==> config.mk <==
export PLATFORM = ihp-sg13g2
export DESIGN_NAME = ps2_scan_fifo
export DESIGN_NICKNAME = d
export VERILOG_FILES = /design/src/rtl/ps2_scan_fifo.sv
export SDC_FILE = /design/constraint.sdc
export NUM_CORES = 1
export LEC_CHECK = 0
export BUFFER_PORTS_ARGS = -buffer_cell sg13g2_buf_1
export CORE_ASPECT_RATIO = 1.5
export CORE_MARGIN = 22
export CORE_UTILIZATION = 60
export DETAILED_ROUTE_END_ITERATION = 10
export PLACE_DENSITY = 0.82
export SKIP_LAST_GASP = 1
export SYNTH_ARGS = -nofsm -noshare
export SYNTH_HDL_FRONTEND = slang
export SYNTH_SLANG_ARGS = --single-unit
==> constraint.sdc <==
create_clock -name CLOCK_50 -period 2.9 [get_ports CLOCK_50]
set_input_delay 0.29 -clock CLOCK_50 [delete_from_list [all_inputs] [get_ports CLOCK_50]]
set_output_delay 0.29 -clock CLOCK_50 [all_outputs]
set_load 0.05 [all_outputs]
==> src/rtl/ps2_scan_fifo.sv <==
// PS/2 keyboard front end: oversampled clock filter, frame checker, E0/F0 prefix folding
// and a show-ahead event FIFO with interrupt and error reporting, all in the CLOCK_50 domain.
`timescale 1ns/1ps
module ps2_scan_fifo #(
  parameter int FILTER_LEN     = 8,
  parameter int FIFO_DEPTH     = 8,
  parameter int TIMEOUT_CYCLES = 50000,
  parameter int REPORT_BREAK   = 1
) (
  input  logic                          CLOCK_50,
  input  logic                          reset,
  input  logic                          ps2_clk,
  input  logic                          ps2_data,
  input  logic                          rd_en,
  input  logic                          irq_ack,
  input  logic                          err_clr,
  output logic [15:0]                   rdata,
  output logic                          empty,
  output logic [$clog2(FIFO_DEPTH):0]   count,
  output logic                          irq,
  output logic                          overflow,
  output logic [7:0]                    err_cnt
);

  localparam int AW = $clog2(FIFO_DEPTH);
  localparam int CW = AW + 1;
  localparam int FW = $clog2(FILTER_LEN + 1);
  localparam int TW = $clog2(TIMEOUT_CYCLES + 1);

  typedef enum logic [1:0] {IDLE, DATA, PARITY, STOP} state_t;

  logic [1:0]    clk_sync, data_sync;
  logic          clk_s, data_s;
  logic [FW-1:0] filt_cnt;
  logic          filt_clk, filt_prev, strobe;

  state_t        state;
  logic [2:0]    bit_idx;
  logic [7:0]    shreg;
  logic          par_bit;
  logic [TW-1:0] timer;
  logic          byte_valid, err_evt;

  logic          ext_pend, brk_pend;
  logic          is_e0, is_f0, push, pop, full, do_push;
  logic [9:0]    entry;
  logic [9:0]    mem [FIFO_DEPTH];
  logic [AW-1:0] wr_ptr, rd_ptr;

  always_ff @(posedge CLOCK_50 or negedge reset) begin
    if (!reset) begin
      clk_sync  <= 2'b11;
      data_sync <= 2'b11;
    end else begin
      clk_sync  <= {clk_sync[0], ps2_clk};
      data_sync <= {data_sync[0], ps2_data};
    end
  end

  assign clk_s  = clk_sync[1];
  assign data_s = data_sync[1];

  // The filtered clock only flips after FILTER_LEN consecutive samples disagree with it.
  always_ff @(posedge CLOCK_50 or negedge reset) begin
    if (!reset) begin
      filt_cnt  <= '0;
      filt_clk  <= 1'b1;
      filt_prev <= 1'b1;
    end else begin
      filt_prev <= filt_clk;
      if (clk_s == filt_clk) begin
        filt_cnt <= '0;
      end else if (filt_cnt == FW'(FILTER_LEN - 1)) begin
        filt_clk <= clk_s;
        filt_cnt <= '0;
      end else begin
        filt_cnt <= filt_cnt + FW'(1);
      end
    end
  end

  assign strobe = filt_prev & ~filt_clk;

  always_ff @(posedge CLOCK_50 or negedge reset) begin
    if (!reset) begin
      state      <= IDLE;
      bit_idx    <= '0;
      shreg      <= '0;
      par_bit    <= 1'b0;
      timer      <= '0;
      byte_valid <= 1'b0;
      err_evt    <= 1'b0;
    end else begin
      byte_valid <= 1'b0;
      err_evt    <= 1'b0;
      if (strobe) begin
        timer <= '0;
        case (state)
          IDLE: begin
            if (!data_s) begin
              state   <= DATA;
              bit_idx <= '0;
            end else begin
              err_evt <= 1'b1;
            end
          end
          DATA: begin
            shreg   <= {data_s, shreg[7:1]};
            bit_idx <= bit_idx + 3'd1;
            if (bit_idx == 3'd7) state <= PARITY;
          end
          PARITY: begin
            par_bit <= data_s;
            state   <= STOP;
          end
          default: begin
            if (data_s && ((^shreg) ^ par_bit)) byte_valid <= 1'b1;
            else                                err_evt    <= 1'b1;
            state <= IDLE;
          end
        endcase
      end else if (state != IDLE) begin
        // Abandon a stalled frame so the next one starts cleanly.
        if (timer == TW'(TIMEOUT_CYCLES - 1)) begin
          state   <= IDLE;
          err_evt <= 1'b1;
          timer   <= '0;
        end else begin
          timer <= timer + TW'(1);
        end
      end
    end
  end

  assign is_e0 = (shreg == 8'hE0);
  assign is_f0 = (shreg == 8'hF0);
  assign entry = {brk_pend, ext_pend, shreg};
  assign push  = byte_valid && !is_e0 && !is_f0 && ((REPORT_BREAK != 0) || !brk_pend);

  always_ff @(posedge CLOCK_50 or negedge reset) begin
    if (!reset) begin
      ext_pend <= 1'b0;
      brk_pend <= 1'b0;
    end else if (err_evt) begin
      ext_pend <= 1'b0;
      brk_pend <= 1'b0;
    end else if (byte_valid) begin
      if (is_e0) begin
        ext_pend <= 1'b1;
      end else if (is_f0) begin
        brk_pend <= 1'b1;
      end else begin
        ext_pend <= 1'b0;
        brk_pend <= 1'b0;
      end
    end
  end

  assign empty   = (count == '0);
  assign full    = (count == CW'(FIFO_DEPTH));
  assign pop     = rd_en && !empty;
  // A simultaneous pop frees the slot, so a push into a full FIFO is still accepted.
  assign do_push = push && (!full || pop);
  assign rdata   = empty ? 16'h0000 : {6'b0, mem[rd_ptr]};

  always_ff @(posedge CLOCK_50) begin
    if (do_push) mem[wr_ptr] <= entry;
  end

  always_ff @(posedge CLOCK_50 or negedge reset) begin
    if (!reset) begin
      wr_ptr   <= '0;
      rd_ptr   <= '0;
      count    <= '0;
      irq      <= 1'b0;
      overflow <= 1'b0;
      err_cnt  <= '0;
    end else begin
      if (do_push) wr_ptr <= wr_ptr + AW'(1);
      if (pop)     rd_ptr <= rd_ptr + AW'(1);
      case ({do_push, pop})
        2'b10:   count <= count + CW'(1);
        2'b01:   count <= count - CW'(1);
        default: count <= count;
      endcase

      if (do_push)      irq <= 1'b1;
      else if (irq_ack) irq <= 1'b0;

      if (push && !do_push) overflow <= 1'b1;
      else if (err_clr)     overflow <= 1'b0;

      if (err_evt)      err_cnt <= err_clr ? 8'd1 : ((err_cnt == 8'hFF) ? 8'hFF : err_cnt + 8'd1);
      else if (err_clr) err_cnt <= '0;
    end
  end

endmodule
== After elaboration in Yosys (flattened, before gate mapping) ==
Memories as Yosys holds them, arrays and structs flattened.
Cells that the tools add are included.
Storage, ports and cells
  bits of input ports: 7
  bits in writable memories: 80
  word-level logic and storage cells: 125
  memories: 1
  register bits after elaboration: 64
  output and inout bits: 31
Cells by class
  equality and inequality tests: 17
  reduce and logical (&&, ||, !) cells: 33
  bitwise operators: 4
  multiplexer cells: 42
  add/subtract/negate cells: 8
Memories
  mem: words 8, bits a word 10, rd ports 1, clocked after memory_dff 0, wr ports 1, RTL line 47  | logic [9:0] mem [FIFO_DEPTH];
Operators by type and width (number)
  two-way mux 16 bit: 3
  two-way mux 8 bit: 4
  == test 8 bit (second input constant): 3
  two-way mux 1 bit: 22
  nonzero test 2 bit: 9
  adder 16 x 1 -> 16 bit (second input constant): 1
  == test 16 bit (second input constant): 1
  two-way mux 10 bit: 1
  two-way mux 2 bit: 5
  AND reduction 2 bit: 5
  adder 3 x 1 -> 3 bit (second input constant): 3
  inequality test 3 bit (second input constant): 3
  adder 4 x 1 -> 4 bit (second input constant): 2
  adder 8 x 1 -> 8 bit (second input constant): 1
  two-way mux 4 bit: 2
  one-hot mux 4 bit (2 select lines): 1
  XOR reduction 8 bit: 1
  logical AND 1 bit: 6
  one-hot mux 2 bit (3 select lines): 1
  one-hot mux 3 bit (2 select lines): 1
  logical NOT 1 bit: 5
  == test 2 x 1 -> 1 bit (second input constant): 2
  == test 2 bit (second input constant): 2
  == test 4 x 3 -> 1 bit (second input constant): 1
  17 further kinds: 19

== Logic depth before layout (Yosys ltp) ==
  word-level depth: 8
  mapped depth: 7
  depth with buffers taken out: 5

== Worst setup path after synthesis ==
Ideal clock, no wire load.
  kind: register to output
  start: register count[0]
  end: output port rdata[0]
  path slack: 1344 ps
  arrival time: 1266 ps
  buffers on the path: 2
  data required time: 2610 ps
  stages on the path, launching flop included: 5
  path through: dfrbpq_1 buf_8 nor4_1 buf_1 a21oi_1
Between the ends
  longest elaborated chain between the ends: 2
Ends and longest elaborated chain
  from (decl): RTL line 19  | output logic [$clog2(FIFO_DEPTH):0] count,
  from (signal assigned): RTL line 182  | 2'b10: count <= count + CW'(1);
  from (signal assigned): RTL line 183  | 2'b01: count <= count - CW'(1);
  from (signal assigned): RTL line 184  | default: count <= count;
  logical NOT 4 bit: RTL line 159  | assign empty = (count == '0);
  via empty: RTL line 18  | output logic empty,
  two-way mux 10 bit: RTL line 164  | assign rdata = empty ? 16'h0000 : {6'b0, mem[rd_ptr]};
  to (decl): RTL line 17  | output logic [15:0] rdata,
The timed path passes the listed nets, and every way through them passes these cells.

== Final worst setup path ==
  start: register count[0]
  end: output port rdata[2]
Between the ends
  longest elaborated chain between the ends: 2
Ends and longest elaborated chain (RTL line)
  logical NOT 4 bit: 159
  two-way mux 10 bit: 164
Every way passes these cells.

==> results.json <==
{
  "status": "finished with violations",
  "violations": "fanout limit",
  "p_sw_share_pct": 19.58,
  "clockBufferDepth": 3,
  "setup_viol": 0,
  "grt_max_degree": 17,
  "worstSetupStartpointType": "flip-flop",
  "netSwitchingPower_mw": 1.210,
  "netlist_top_cells_count": "dfrbpq_1, mux2_1, nor2_1",
  "syn_area_um2": 12450,
  "powerDensity_nw_per_um2": 421.1,
  "finalHoldViolCount": 0,
  "layout_setup_ws_ns": 0.6697,
  "yosysTopAreaCellShare_pct": 56.64,
  "drv_cap": 0,
  "grt_util_metal2_pct": 23.92,
  "ctsHoldBuffers": 0,
  "grt_pass1_wl_um": 33390,
  "post-cts-setup-buffers": 0,
  "synth_area_leader_cell": "dfrbpq_1",
  "crit_chain": "buf_1 > nor4_1 > buf_1 > a21oi_1 > buf_1",
  "grt-busiest-layer": "Metal2",
  "hpwl_um": 14730,
  "end_kind": "output port",
  "gp_congestion": 0.5271,
  "antenna_found_initial": 0,
  "critPathKind": "reg2out",
  "worst_pin_slew_ns": 0.7792,
  "ant_nets": 0,
  "cts_buffers": 49,
  "num_rows": 46,
  "port_buffers": 31,
  "h-tree-depth": 5,
  "taps": 0,
  "cp_num_buf_inv": 3,
  "critPathMostFrequentCell": "buf_1",
  "drv_fanout": 1,
  "clock_sinks": 144,
  "crit_required_ns": 2.61,
  "combPwrFrac_pct": 13.5,
  "metal3_usage_pct": 10.60,
  "cp_top_family": "simple AND/OR/NAND/NOR gates",
  "cts-resized-gates": 0,
  "cts_tree": "built",
  "fmax_mhz": 448.4,
  "finalSetupTns_ns": 0,
  "synthDistinctLibCells": 33,
  "grtUsageTotal_pct": 8.315,
  "start_util_pct": 61.15,
  "die_h_um": 220.5,
  "synthMostInstantiatedCell": "dfrbpq_1",
  "ys_seq_elements": 144,
  "synth_cells": 565,
  "yosysSeqAreaShare_pct": 56.64,
  "firstDrtPassIters": 4,
  "fin_worst_skew_ns": 0.01485,
  "grtUsagemetal4_pct": 0.4125,
  "diodes": 0,
  "drc": 0,
  "power_mw": 6.178,
  "die-area_um2": 35630,
  "period_needed_ns": 2.230,
  "drtIter0Drc": 258,
  "rsz0062_at_grt": "false",
  "synthTopCellsByArea": "dfrbpq_1, mux2_1, mux4_1",
  "p_seq_share_pct": 48.3,
  "drive_gt1_share_pct": 7.046,
  "slew_headroom_pct": 68.93,
  "root_buffer": "buf_8",
  "area_delta_synth_final_pct": 17.80,
  "holdCritPathClass": "in2reg",
  "crit_fanout": 8,
  "period_share_pct": 76.91,
  "clk_pin_slew_ns": 0.03,
  "detail_route.wirelength_um": 21090,
  "wl_per_cell_um": 28.58,
  "crit_arrival_ns": 1.94,
  "core_um2": 20360,
  "cpMaxStageDelayCell": "nor4_1",
  "die_width_um": 161.6,
  "peakVddDrop_uv": 9125,
  "drv_slew": 0,
  "intPower_mw": 4.968,
  "grt_pass1_vias": 4752,
  "ys.flop_type": "dfrbpq_1",
  "via_count": 4692,
  "final_nets": 731,
  "io_pins": 38,
  "insertion_delay_ns": 0.38,
  "pwr-share-clk_pct": 38.2,
  "yosys_warnings": 1,
  "grt.overflow.total": 0,
  "vias_per_cell": 6.358,
  "max_stage_delay_ns": 0.66,
  "avgSynthCellArea_um2": 22.04,
  "place_ws_ns": 1.086,
  "p_leak_nw": 470.3
}
==> routing by layer <==
layer	share of wire [%]	routed length, µm
Metal5	0	0
Metal4	4.2	883
Metal3	37	7736
Metal2	59	12470
==> power by group through the flow <==
| stage | combinational (mW) | sequential (mW) | clock, mW |
|---|---|---|---|
| after detailed placement | 0.820 | 3.00 | 0 |
| after global placement | 0.805 | 2.99 | 0 |
| final | 0.832 | 2.98 | 2.36 |
| after global routing | 0.881 | 3.00 | 2.47 |
| after floorplan | 0.710 | 2.98 | 0 |
| after CTS | 0.830 | 2.98 | 2.37 |
==> stage by stage <==
step                      utilization (%)  cells  hold WS, ns  instance area, µm²
final                               72.04    738      0.03206               14670
after floorplan                         -    649       0.1836               13060
after CTS                           72.04    738      0.01751               14670
after detailed placement            64.23    673       0.1870               13080
after global placement              64.23    673       0.1856               13080
after global routing                72.04    738      0.01101               14670
==> cells by family (layout without fill, tap and decap cells) <==
logic type,Yosys count,after routing,synth area share [%]
DFF,144,144,56.64
and+or+nand+nor,158,158,11.35
muxes,110,110,19.23
other,2,86,0.1166
buffers and inverters,66,155,4.866
xor gates and xnor gates,31,31,3.613
AOI/OAI and AO/OA,54,54,4.180
==> worst paths after layout <==
path	from	to	slack [ns]	cells past startpoint
setup / recovery	count[0]$_DFFE_PN0P_	rdata[2]	0.67	5
hold / removal	ps2_data	data_sync[0]$_DFF_PN1_	0.03	2
setup reg to reg	count[0]$_DFFE_PN0P_	mem[5][2]$_DFFE_PP_	1.08	7
hold reg to reg	clk_sync[0]$_DFF_PN1_	clk_sync[1]$_DFF_PN1_	0.19	0
max in group asynchronous	reset	shreg[0]$_DFFE_PN0P_	1.90	4
min in group asynchronous	reset	err_cnt[2]$_DFFE_PN0P_	0.21	1
==> registers in the layout, indices dropped and copies added, names as in the netlist, 2 cells and up <==
| signal | count |
|---|---|
| rd_ptr | 3 |
| timer | 16 |
| state | 2 |
| filt_cnt | 4 |
| wr_ptr | 3 |
| clk_sync | 2 |
| shreg | 8 |
| mem | 80 |
| bit_idx | 3 |
| err_cnt | 8 |
| data_sync | 2 |
| count | 4 |
==> layout make-up <==
class / instances / area [µm²]
flip-flops and latches: 144 / 7054
fillers: 796 / 5694
multi-input cells: 353 / 4779
clock buffers: 49 / 1504
tie cells: 86 / 624.2
repair buffers: 73 / 529.8
inverters: 17 / 92.53
clock inverters: 16 / 87.09
==> cell usage in the layout (no fill, tap or decap), drive strengths merged <==
cell type  Yosys  final
and3           2      2
and4           6      6
xnor2         18     18
nand3b         2      2
dfrbpq       144    144
tielo          1      6
o21ai         23     23
a22oi          4      4
nand4         12     12
mux2          90     90
nor4           8      8
tiehi          1     80
mux4          20     20
or2            1      1
and2           9      9
a21o           2      2
nor2b          9      9
xor2          13     13
nand3         15     15
buf           49    122
a21oi         23     23
nand2b        16     16
a221oi         2      2
inv           17     33
nor3          14     14
nand2         31     31
nor2          33     33
Note: power is estimated with default switching activity, not from simulation.
